File: config.mk
export PLATFORM = asap7
export DESIGN_NAME = regfile_sb_flat
export DESIGN_NICKNAME = d
export VERILOG_FILES = /design/src/rtl/regfile_sb_if.sv /design/src/rtl/regfile_sb.sv /design/src/flat_wrapper.sv
export SDC_FILE = /design/constraint.sdc
export NUM_CORES = 1
export LEC_CHECK = 0
export BUFFER_PORTS_ARGS = -buffer_cell BUFx2_ASAP7_75t_R
export CAP_MARGIN = 25
export CORE_AREA = 1 1 24.9 25.1
export CORNER = WC
export CTS_CLUSTER_SIZE = 8
export DETAILED_ROUTE_END_ITERATION = 10
export DIE_AREA = 0 0 25.9 26.1
export PLACE_DENSITY_LB_ADDON = 0.2
export SYNTH_ARGS = -nofsm -noshare
export SYNTH_HDL_FRONTEND = slang
export SYNTH_SLANG_ARGS = --single-unit
File: constraint.sdc
# times in ps, capacitances in fF
create_clock -name clk -period 690 [get_ports clk]
set_clock_uncertainty 20 [all_clocks]
set_input_delay 34.5 -clock clk [delete_from_list [all_inputs] [get_ports clk]]
set_output_delay 34.5 -clock clk [all_outputs]
set_load 2 [all_outputs]
File: src/rtl/regfile_sb_if.sv
// Decode/execute-side signal bundle for regfile_sb.
// The master modport is the decoder/load-unit side; the slave modport is the register file.
interface regfile_sb_if #(
    parameter int WIDTH = 16,
    parameter int NREGS = 8,
    parameter int AW    = 3
);
    logic [AW-1:0]          rs0;
    logic [AW-1:0]          rs1;
    logic [AW-1:0]          rd;
    logic                   r_latch;
    logic [WIDTH-1:0]       busD_in;
    logic [AW-1:0]          wb_addr;
    logic                   wb_en;
    logic [WIDTH-1:0]       wb_data;
    logic                   lock_en;
    logic [AW-1:0]          lock_addr;
    logic [WIDTH-1:0]       bus0;
    logic [WIDTH-1:0]       bus1;
    logic [WIDTH-1:0]       busD_out;
    logic                   busy0;
    logic                   busy1;
    logic                   busyD;
    logic                   lock_err;
    logic [NREGS*WIDTH-1:0] regs_flat;

    modport master (
        output rs0, rs1, rd, r_latch, busD_in, wb_addr, wb_en, wb_data, lock_en, lock_addr,
        input  bus0, bus1, busD_out, busy0, busy1, busyD, lock_err, regs_flat
    );

    modport slave (
        input  rs0, rs1, rd, r_latch, busD_in, wb_addr, wb_en, wb_data, lock_en, lock_addr,
        output bus0, bus1, busD_out, busy0, busy1, busyD, lock_err, regs_flat
    );
endinterface

File: src/rtl/regfile_sb.sv
// Register file with 3 combinational read ports, write ports D and W (late load results),
// and a per-register busy scoreboard for decode stalls.
module regfile_sb #(
    parameter int WIDTH   = 16,
    parameter int NREGS   = 8,
    parameter int AW      = 3,
    parameter int BYPASS  = 1,
    parameter int ZERO_R0 = 0
) (
    input  logic         clk,
    input  logic         rst,
    regfile_sb_if.slave  rf
);
    logic [WIDTH-1:0] regs_reg [NREGS];
    logic             busy_reg [NREGS];
    logic             lock_err_reg;
    logic             lock_err_next;

    logic             we_d;
    logic             we_w;
    logic             lock_ok;

    logic [AW-1:0]    rd_addr [3];
    logic [WIDTH-1:0] rd_data [3];
    logic             rd_busy [3];

    // With a hardwired R0, every write/lock aimed at address 0 is dropped up front.
    always_comb begin
        we_d    = rf.r_latch;
        we_w    = rf.wb_en;
        lock_ok = rf.lock_en;
        if (ZERO_R0 != 0) begin
            if (rf.rd == '0)        we_d    = 1'b0;
            if (rf.wb_addr == '0)   we_w    = 1'b0;
            if (rf.lock_addr == '0) lock_ok = 1'b0;
        end
    end

    // A same-cycle clear of the locked address means the earlier load is retiring: not an error.
    always_comb begin
        lock_err_next = lock_ok && busy_reg[rf.lock_addr]
                        && !(rf.wb_en && (rf.wb_addr == rf.lock_addr));
    end

    genvar gi;
    generate
        for (gi = 0; gi < NREGS; gi++) begin : g_reg
            // Port D has priority over port W on a write collision.
            always_ff @(posedge clk) begin
                if (rst) begin
                    regs_reg[gi] <= '0;
                end else if (we_d && (rf.rd == AW'(gi))) begin
                    regs_reg[gi] <= rf.busD_in;
                end else if (we_w && (rf.wb_addr == AW'(gi))) begin
                    regs_reg[gi] <= rf.wb_data;
                end
            end

            // Lock beats clear so back-to-back loads to one register keep it busy.
            always_ff @(posedge clk) begin
                if (rst) begin
                    busy_reg[gi] <= 1'b0;
                end else if (lock_ok && (rf.lock_addr == AW'(gi))) begin
                    busy_reg[gi] <= 1'b1;
                end else if (rf.wb_en && (rf.wb_addr == AW'(gi))) begin
                    busy_reg[gi] <= 1'b0;
                end
            end

            assign rf.regs_flat[gi*WIDTH +: WIDTH] = regs_reg[gi];
        end
    endgenerate

    always_ff @(posedge clk) begin
        if (rst) begin
            lock_err_reg <= 1'b0;
        end else begin
            lock_err_reg <= lock_err_next;
        end
    end

    assign rd_addr[0] = rf.rs0;
    assign rd_addr[1] = rf.rs1;
    assign rd_addr[2] = rf.rd;

    generate
        for (gi = 0; gi < 3; gi++) begin : g_rport
            assign rd_data[gi] =
                ((ZERO_R0 != 0) && (rd_addr[gi] == '0))                ? '0         :
                ((BYPASS != 0) && we_d && (rf.rd == rd_addr[gi]))      ? rf.busD_in :
                ((BYPASS != 0) && we_w && (rf.wb_addr == rd_addr[gi])) ? rf.wb_data :
                                                                         regs_reg[rd_addr[gi]];
            assign rd_busy[gi] = busy_reg[rd_addr[gi]];
        end
    endgenerate

    assign rf.bus0     = rd_data[0];
    assign rf.bus1     = rd_data[1];
    assign rf.busD_out = rd_data[2];
    assign rf.busy0    = rd_busy[0];
    assign rf.busy1    = rd_busy[1];
    assign rf.busyD    = rd_busy[2];
    assign rf.lock_err = lock_err_reg;
endmodule

File: src/flat_wrapper.sv
// flat-port wrapper written by rule: the top's interface ports become plain ports
module regfile_sb_flat 
#(
    parameter int WIDTH   = 16,
    parameter int NREGS   = 8,
    parameter int AW      = 3,
    parameter int BYPASS  = 1,
    parameter int ZERO_R0 = 0
)
  (clk, rst, rf_rs0, rf_rs1, rf_rd, rf_r_latch, rf_busD_in, rf_wb_addr, rf_wb_en, rf_wb_data, rf_lock_en, rf_lock_addr, rf_bus0, rf_bus1, rf_busD_out, rf_busy0, rf_busy1, rf_busyD, rf_lock_err, rf_regs_flat);
  regfile_sb_if #(.WIDTH(WIDTH), .NREGS(NREGS), .AW(AW)) rf_i ();
  input  logic clk;
  input  logic rst;
  input wire logic [$bits(rf_i.rs0)-1:0] rf_rs0;
  input wire logic [$bits(rf_i.rs1)-1:0] rf_rs1;
  input wire logic [$bits(rf_i.rd)-1:0] rf_rd;
  input wire logic [$bits(rf_i.r_latch)-1:0] rf_r_latch;
  input wire logic [$bits(rf_i.busD_in)-1:0] rf_busD_in;
  input wire logic [$bits(rf_i.wb_addr)-1:0] rf_wb_addr;
  input wire logic [$bits(rf_i.wb_en)-1:0] rf_wb_en;
  input wire logic [$bits(rf_i.wb_data)-1:0] rf_wb_data;
  input wire logic [$bits(rf_i.lock_en)-1:0] rf_lock_en;
  input wire logic [$bits(rf_i.lock_addr)-1:0] rf_lock_addr;
  output wire logic [$bits(rf_i.bus0)-1:0] rf_bus0;
  output wire logic [$bits(rf_i.bus1)-1:0] rf_bus1;
  output wire logic [$bits(rf_i.busD_out)-1:0] rf_busD_out;
  output wire logic [$bits(rf_i.busy0)-1:0] rf_busy0;
  output wire logic [$bits(rf_i.busy1)-1:0] rf_busy1;
  output wire logic [$bits(rf_i.busyD)-1:0] rf_busyD;
  output wire logic [$bits(rf_i.lock_err)-1:0] rf_lock_err;
  output wire logic [$bits(rf_i.regs_flat)-1:0] rf_regs_flat;
  assign rf_i.rs0 = rf_rs0;
  assign rf_i.rs1 = rf_rs1;
  assign rf_i.rd = rf_rd;
  assign rf_i.r_latch = rf_r_latch;
  assign rf_i.busD_in = rf_busD_in;
  assign rf_i.wb_addr = rf_wb_addr;
  assign rf_i.wb_en = rf_wb_en;
  assign rf_i.wb_data = rf_wb_data;
  assign rf_i.lock_en = rf_lock_en;
  assign rf_i.lock_addr = rf_lock_addr;
  assign rf_bus0 = rf_i.bus0;
  assign rf_bus1 = rf_i.bus1;
  assign rf_busD_out = rf_i.busD_out;
  assign rf_busy0 = rf_i.busy0;
  assign rf_busy1 = rf_i.busy1;
  assign rf_busyD = rf_i.busyD;
  assign rf_lock_err = rf_i.lock_err;
  assign rf_regs_flat = rf_i.regs_flat;
  regfile_sb #(.WIDTH(WIDTH), .NREGS(NREGS), .AW(AW), .BYPASS(BYPASS), .ZERO_R0(ZERO_R0)) u_core (.clk(clk), .rst(rst), .rf(rf_i));
endmodule
==> impl_metrics.tcl, run 1 <==
set metrics [dict create \
    synthesis.nets 1501 \
    ys_ff_latch 137 \
    placed_cell_area_um2 178 \
    vias_per_cell 9.16 \
    crit_path_top_delay_cell "DFFHQNx1" \
    drv_cap 0 \
    die_area_um2 676 \
    crit_chain "INVx1 -> OA211x2 -> OA21x2 -> OR4x1 -> AO22x1 -> BUFx2" \
    max_stage_delay_ps 106 \
    wl_per_cell_um 4.01 \
    p_clk_share_pct 40.3 \
    p_seq_share_pct 31.8 \
    whs_ps 5.80 \
    grt_max_degree 53 \
    rows 88 \
    cp_num_buf_inv 2 \
    final_min_period_over_clock_period_pct 80.0 \
    switching_share_pct 31.3 \
    ir_drop_uv 1470 \
    cts_max_level 4 \
    netlist_instances 1449 \
    core_area_um2 567 \
    cts_setup_buffers 0 \
    grt_pass1_wl_um 10000 \
    endpoint_kind "output pin" \
    drive_above_1_share_pct 44.5 \
    track_usage_pct 12.7 \
    area_growth_pct 14.1 \
    ys_seq_area_share_pct 23.6 \
    multi_input_area_um2 107 \
    largest_reg_flops 128 \
    die_y_um 26.1 \
    dp_hpwl_um 5120 \
    setup_tns_ps 0 \
    pre_cts_ws_ps 135 \
    finalHoldViolations 0 \
    worst_slew_pin_slew_ps 232 \
    vias 16869 \
    grt_pass1_vias 13770 \
    arrival_ps 497 \
    drt_first_pass_iters 6 \
    drtIter0Drc 546 \
    path_max_fanout 4 \
    antenna_left 0 \
    fmax_mhz 1810 \
    dp.cells 1705 \
    register_area_um2 39.9 \
    fin_total_pwr_mw 0.651 \
    synth_cell_type_count 43 \
    cts_sinks 137 \
    crit_path_start_kind "flop" \
    chipWidth_um 25.9 \
    path_class "flop to output pin" \
    async_flop_share_pct 0 \
    rsz0062_at_grt "no" \
    drt_wl_total_um 7380 \
    status "completed" \
    worst_slack_ps 138 \
    min_period_ps 552 \
    place.gp.congestion 0.598 \
    syn-cell-area_um2 169 \
    cts_made_buffers 17 \
    synth_ff_type "DFFHQNx1" \
    antenna_cells 0 \
    cts_max_path_buffers 2 \
    avgSynthCellArea_um2 0.117 \
    numPortBuffers 231 \
    combPwrFrac_pct 27.9 \
    drv_slew 0 \
    power_leakage_nw 2420 \
    io_pins 232 \
    fin_nets 1704 \
    hp-class "primary input to flop" \
    r2r_setup_slack_ps 340 \
    setup_viol 0 \
    start_util_pct 29.9 \
    path_delay_family "compound AO/OA/AOI/OAI gates" \
    cts_tree "built" \
    p_sw_mw 0.204 \
    cell_internal_pwr_mw 0.445 \
    relSlewSlack_pct 27.6 \
    ys_warn_count 1 \
    fin_util_pct 34.1 \
    post_layout_nonfiller_instances 1841 \
    clkTransAtPathRegs_ps 20 \
    grt_remaining_overflow 0 \
    nFillCells 2878 \
    power_density_nw_per_um2 3370 \
    clk_latency_ps 118 \
    drc 0 \
    fin_area_um2 193 \
    root_buffer "BUFx8" \
    worstPathRequired_ps 636 \
]
cells in the mapped netlist, types with 3 or more instances:
master	number	area [µm²]
INVx1	152	6.65
OA211x2	138	16.1
DFFHQNx1	137	39.9
NAND2x1	131	11.5
BUFx2	115	8.38
AO21x1	87	7.61
NOR2x1	81	7.09
AND2x2	74	6.47
AO221x1	72	10.5
AO22x1	62	8.14
OR3x1	51	4.46
BUFx3	36	3.15
OA21x2	36	3.67
AO32x1	35	4.08
AND3x1	32	2.80
AOI22x1	26	3.79
AO222x2	24	4.20
OR4x1	22	2.25
OA22x2	19	2.77
BUFx6f	16	2.33
OAI21x1	16	1.87
AO22x2	15	2.19
XOR2x2	11	1.76
AND4x1	10	1.02
XNOR2x2	6	0.962
BUFx4f	5	0.583
OA222x2	5	0.875
OR2x2	5	0.437
INVx2	4	0.233
NOR3x1	4	0.642
AND3x2	3	0.306
AOI21x1	3	0.350
BUFx12f	3	0.787
worst reg2reg max path: cells and delay by family (launching register included):
family | cells | stage delay, ps
AOI/OAI and AO/OA | 1 | 44
buffers and inverters | 1 | 31
DFF | 1 | 111
and+or+nand+nor | 3 | 120
cells in the final DEF (no fill, tap or decap), drive strengths merged, types with 4 or more instances in the layout:
master	n
OAI21	16
OR2	5
OA21	36
NAND2	132
AO222	24
AO21	87
BUF	381
NOR3	4
AND4	11
AO22	77
OA22	19
DFFHQN	137
OR3	52
AND2	74
OR4	22
OA222	5
AO32	35
OA211	138
INV	169
AO221	72
XOR2	11
XNOR2	7
NOR2	83
AND3	35
AOI22	26
final cells by class:
cell class	count	share of cell area [%]
Multi-Input combinational cell	978	55.4
Sequential cell	137	20.7
Timing Repair Buffer	359	13.7
Inverter	159	3.69
Clock buffer	22	3.38
Tap cell	176	2.65
Clock inverter	10	0.490
cells by family (layout without fill, tap and decap cells):
group	after synthesis	count (layout)	share of synthesized area, %
AOI/OAI and AO/OA	539	539	39.1
and+or+nand+nor	421	421	22.4
xor gates and xnor gates	18	18	1.71
buffers and inverters	334	550	13.2
DFF	137	137	23.6
what timing repair did:
action / 4_1_cts / 5_1_grt
resized for setup: 0 / 0
hold buffers: 104 / 0
hold endpoints to repair: 137 / 0
per-layer routing:
metal | track usage (%) | vias to the layer above | wire length [µm]
M7 | 0 | - | 0
M6 | 0 | 0 | 0
M5 | 2.15 | 2 | 174
M4 | 5.32 | 198 | 1100
M3 | 22.3 | 1590 | 3110
M2 | 32.3 | 9382 | 3000
M1 | - | 5697 | -
power groups by stage:
| stage | sequential, mW | clock, mW | combinational (mW) |
|---|---|---|---|
| final | 0.207 | 0.263 | 0.182 |
| after global routing | 0.207 | 0.270 | 0.188 |
| after CTS | 0.207 | 0.264 | 0.180 |
| after detailed placement | 0.212 | 0 | 0.171 |
| after global placement | 0.212 | 0 | 0.170 |
| after floorplan | 0.210 | 0 | 0.132 |
worst paths after layout:
check,to,start,cells after the start
worst min-delay path,u_core.regs_reg[3][2],rf_busD_in[2],4
worst max-delay path,rf_bus0[6],u_core.regs_reg[1][6],6
worst min register to register,u_core.busy_reg[4],u_core.busy_reg[4],1
worst max register to register,u_core.rf.lock_err,u_core.busy_reg[7],5
No activity file was read; power rests on OpenSTA's default activity.
==> run 2, diff against run 1 <==
- clock period: 690 -> 569 ps (I/O delays scaled with it)
==> run 2 against run 1 <==
  * Clock power is 20% higher
  * Utilization increased by 0.49 points
  * Non-clock buffer count increased by 33
  * Die area is the same
  * Flip-flop and latch count unchanged
  * Cell area up 1.4%
  * Critical endpoint is now rf_busD_out[8]
  * Largest power group unchanged
==> impl_metrics.tcl, run 2 (synthesis gave the netlist of run 1 again) <==
set metrics [dict create \
    status "completed" \
    clk_latency_ps 118 \
    rsz0062_at_grt "no" \
    grt_remaining_overflow 0 \
    dp_hpwl_um 5200 \
    die_y_um 26.1 \
    worst_slew_pin_slew_ps 268 \
    power_density_nw_per_um2 4030 \
    cts_max_path_buffers 2 \
    final_min_period_over_clock_period_pct 95.7 \
    drv_slew 0 \
    io_pins 232 \
    area_growth_pct 15.8 \
    fmax_mhz 1840 \
    cts_sinks 137 \
    grt_pass1_wl_um 9900 \
    path_class "flop to output pin" \
    final_cell_mix "BUFx2, INVx1, OA211x2, DFFHQNx1, NAND2x1" \
    drt_first_pass_iters 4 \
    cts_tree "built" \
    fin_util_pct 34.6 \
    vias_per_cell 9.05 \
    drtIter0Drc 564 \
    largest_reg_flops 128 \
    track_usage_pct 12.6 \
    fin_nets 1737 \
    relSlewSlack_pct 16.2 \
    endpoint_kind "output pin" \
    arrival_ps 496 \
    wl_per_cell_um 3.91 \
    setup_viol 0 \
    ir_drop_uv 1950 \
    finalHoldViolations 0 \
    clkTransAtPathRegs_ps 19 \
    drv_cap 0 \
    chipWidth_um 25.9 \
    fin_area_um2 196 \
    root_buffer "BUFx8" \
    antenna_cells 0 \
    min_period_ps 545 \
    grt_max_degree 47 \
    setup_tns_ps 0 \
    mostFrequentLayoutCell "BUFx2" \
    hp-class "primary input to flop" \
    cts_made_buffers 17 \
    rows 88 \
    core_area_um2 567 \
    start_util_pct 29.9 \
    path_max_fanout 4 \
    power_leakage_nw 2470 \
    holdBufCountCts 115 \
    grt_pass1_vias 13925 \
    worstPathRequired_ps 521 \
    drc 0 \
    crit_path_start_kind "flop" \
    numPortBuffers 231 \
    vias 16944 \
    antenna_left 0 \
    drt_wl_total_um 7330 \
    cts-resized-gates 0 \
    drive_above_1_share_pct 45.6 \
    placed_cell_area_um2 180 \
    cts_setup_buffers 0 \
    die_area_um2 676 \
    place.gp.congestion 0.600 \
    whs_path_depth 4 \
    cts_max_level 4 \
    worst_r2r_path_depth 5 \
]
-- run 2: layer usage --
layer	vias to the layer above	track usage (%)	routed length [µm]
M7	-	0	0
M4	216	6.11	1140
M1	5763	-	-
M5	8	2.45	167
M6	0	0	8
M2	9376	31.2	2920
M3	1581	22.2	3100
-- run 2: worst paths after layout --
check / start / slack [ps] / end
hold / removal: rf_busD_in[11] / 6 / u_core.regs_reg[3][11]
setup reg to reg: u_core.busy_reg[7] / 224 / u_core.rf.lock_err
setup / recovery: u_core.regs_reg[1][8] / 24 / rf_busD_out[8]
hold reg to reg: u_core.busy_reg[4] / 57 / u_core.busy_reg[4]
-- run 2: per-stage QoR --
step	cells	worst slack, ps	power (mW)	hold WS (ps)
4_1_cts	1873	16.7	0.789	0.0976
3_5_place_dp	1727	54.7	0.465	56.3
3_3_place_gp	1727	57.0	0.465	56.5
2_1_floorplan	1449	202	0.415	19.5
6_report	1873	24.2	0.790	6.34
5_1_grt	1873	6.13	0.810	0.467
-- run 2: power breakdown --
part | switching, mW | total, mW | internal, mW
Combinational | 0.118 | 0.222 | 0.102
Clock | 0.111 | 0.316 | 0.205
Sequential | 0.0119 | 0.252 | 0.239
-- run 2: layout make-up --
type | count | area [µm²]
Fill cell | 2843 | 371
Multi-Input combinational cell | 978 | 107
Sequential cell | 137 | 39.9
Timing Repair Buffer | 392 | 29.4
Inverter | 159 | 7.13
Clock buffer | 23 | 6.78
Tap cell | 176 | 5.13
Clock inverter | 8 | 0.642
-- run 2: critical path: stages (launching register included) --
cell and delay [ps]:
DFFHQNx1 108, NAND2x1 21, OA211x2 55, OR4x1 61
OA21x2 29, AO222x2 65, BUFx2 37
==> run 3, diff against run 2 <==
- REMOVE_ABC_BUFFERS: default -> 1
==> run 3 against run 2 <==
  * Cell area grew 0.56%
  * Sequential share of layout area fell by 0.11 points
  * Sequential power about the same
  * Hold slack got worse by 2.8 ps
  * Critical path type unchanged
  * Largest power group unchanged
==> impl_metrics.tcl, run 3 (synthesis gave the netlist of run 1 again) <==
set metrics [dict create \
    top_usage_layer "M2" \
    ir_drop_uv 1660 \
    finalHoldViolations 0 \
    power_leakage_nw 2500 \
    drive_above_1_share_pct 46.3 \
    max_stage_delay_ps 103 \
    path_delay_family "compound AO/OA/AOI/OAI gates" \
    root_buffer "BUFx8" \
    chipWidth_um 25.9 \
    io_pins 232 \
    mostFrequentLayoutCell "BUFx2" \
    status "completed" \
    cts_tree "built" \
    antenna_left 0 \
    wl_per_cell_um 4.15 \
    grt_pass1_wl_um 10500 \
    grt_use_m4_pct 5.57 \
    numPortBuffers 231 \
    crit_path_top_delay_cell "DFFHQNx1" \
    worst_slew_pin_slew_ps 265 \
    grt_pass1_vias 14425 \
    cp_num_buf_inv 2 \
    setup_tns_ps 0 \
    power_density_nw_per_um2 3940 \
    holdBufCountCts 118 \
    drtIter0Drc 507 \
    cts_made_buffers 17 \
    fmax_mhz 1810 \
    crit_end "rf_bus0[6]" \
    start_util_pct 29.9 \
    clkTransAtPathRegs_ps 19 \
    cp-startpoint "u_core.regs_reg[1][6]" \
    drt_first_pass_iters 4 \
    p_clk_share_pct 38.6 \
    path_max_fanout 4 \
    r2r_setup_slack_ps 226 \
    drt_wl_total_um 7870 \
    largest_reg_flops 128 \
    drc 0 \
    vias_per_cell 9.33 \
    min_period_ps 551 \
    crit_path_start_kind "flop" \
    clk_latency_ps 119 \
    track_usage_pct 13.6 \
    dp_hpwl_um 5220 \
    core_area_um2 567 \
    whs_ps 3.52 \
    cts-resized-gates 0 \
    grt_remaining_overflow 0 \
    die_y_um 26.1 \
    combPwrFrac_pct 29.2 \
    p_seq_share_pct 32.3 \
    r2r_start "u_core.busy_reg[1]" \
    rsz0062_at_grt "no" \
    rows 88 \
    fin_total_pwr_mw 0.776 \
    endpoint_kind "output pin" \
    drv_cap 0 \
    hp-class "primary input to flop" \
    cts_setup_buffers 0 \
    antenna_cells 0 \
    place.gp.congestion 0.613 \
    path_class "flop to output pin" \
    cell_internal_pwr_mw 0.528 \
    gr-usage-m2_pct 31.8 \
    vias 17696 \
    cts_max_level 4 \
    worstPathRequired_ps 521 \
    drv_slew 0 \
    final_min_period_over_clock_period_pct 96.9 \
    arrival_ps 503 \
    die_area_um2 676 \
    wl_m4_um 1120 \
    worst_r2r_path_depth 5 \
    area_growth_pct 16.4 \
    p_sw_mw 0.245 \
    wl_m2_um 2950 \
    cts_max_path_buffers 2 \
    switching_share_pct 31.6 \
    crit_cells 6 \
    fin_nets 1759 \
    grt_max_degree 48 \
    crit_chain "INVx1 -> OA211x2 -> OA21x2 -> OR4x1 -> AO22x1 -> BUFx2" \
    setup_viol 0 \
    worst_r2r_endpoint "u_core.rf.lock_err" \
    relSlewSlack_pct 17.1 \
    cts_sinks 137 \
    final_cell_mix "BUFx2, INVx1, OA211x2, DFFHQNx1, NAND2x1" \
    use_m3_pct 25.8 \
    dr_wl_m3_um 3540 \
]
-- run 3: final cells by class --
class                      instances  area, µm²
clock buffer                      23       6.18
clock inverter                     9      0.744
fill                            2976        370
inverter                         159       7.14
multi-input combinational        978        107
sequential                       137       39.9
tap                              176       5.13
timing repair buffer             414       31.0
-- run 3: power groups by stage --
stage | logic [mW] | registers [mW] | clock network, mW
after floorplan | 0.126 | 0.255 | 0
after global placement | 0.211 | 0.257 | 0
after detailed placement | 0.212 | 0.257 | 0
after CTS | 0.224 | 0.250 | 0.299
after global routing | 0.234 | 0.251 | 0.309
final | 0.226 | 0.250 | 0.299
-- run 3: how the worst min path moves through the flow --
stage,from,to,depth (start not counted)
after floorplan,rst,u_core.busy_reg[0],1
after global placement,u_core.busy_reg[4],u_core.busy_reg[4],1
after detailed placement,rf_lock_en,u_core.rf.lock_err,2
after CTS,rf_lock_addr[1],u_core.busy_reg[7],4
after global routing,rf_lock_addr[1],u_core.busy_reg[7],4
final,rf_busD_in[1],u_core.regs_reg[0][1],4
-- run 3: routing by layer --
layer  vias up  part of all wire (%)
M1        5807                     -
M2        9909                    38
M3        1754                    45
M4         226                    14
M5           0                   3.2
M6           0                     0
M7           -                     0
-- run 3: through the flow --
step	util [%]	instance area [µm²]	worst slack, ps	cells
final	34.8	197	17.5	1896
after global routing	34.8	197	4.08	1896
after CTS	34.8	197	16.1	1894
after detailed placement	32.0	182	49.8	1744
after global placement	32.0	182	63.2	1744
after floorplan	-	154	67.6	1274
-- run 3: worst register-to-register path, stage delays in order, from the launching register on --
cell	delay, ps
DFFHQNx1	109
NAND2x1	34
OA211x2	43
OR3x1	24
AND5x1	61
BUFx2	30
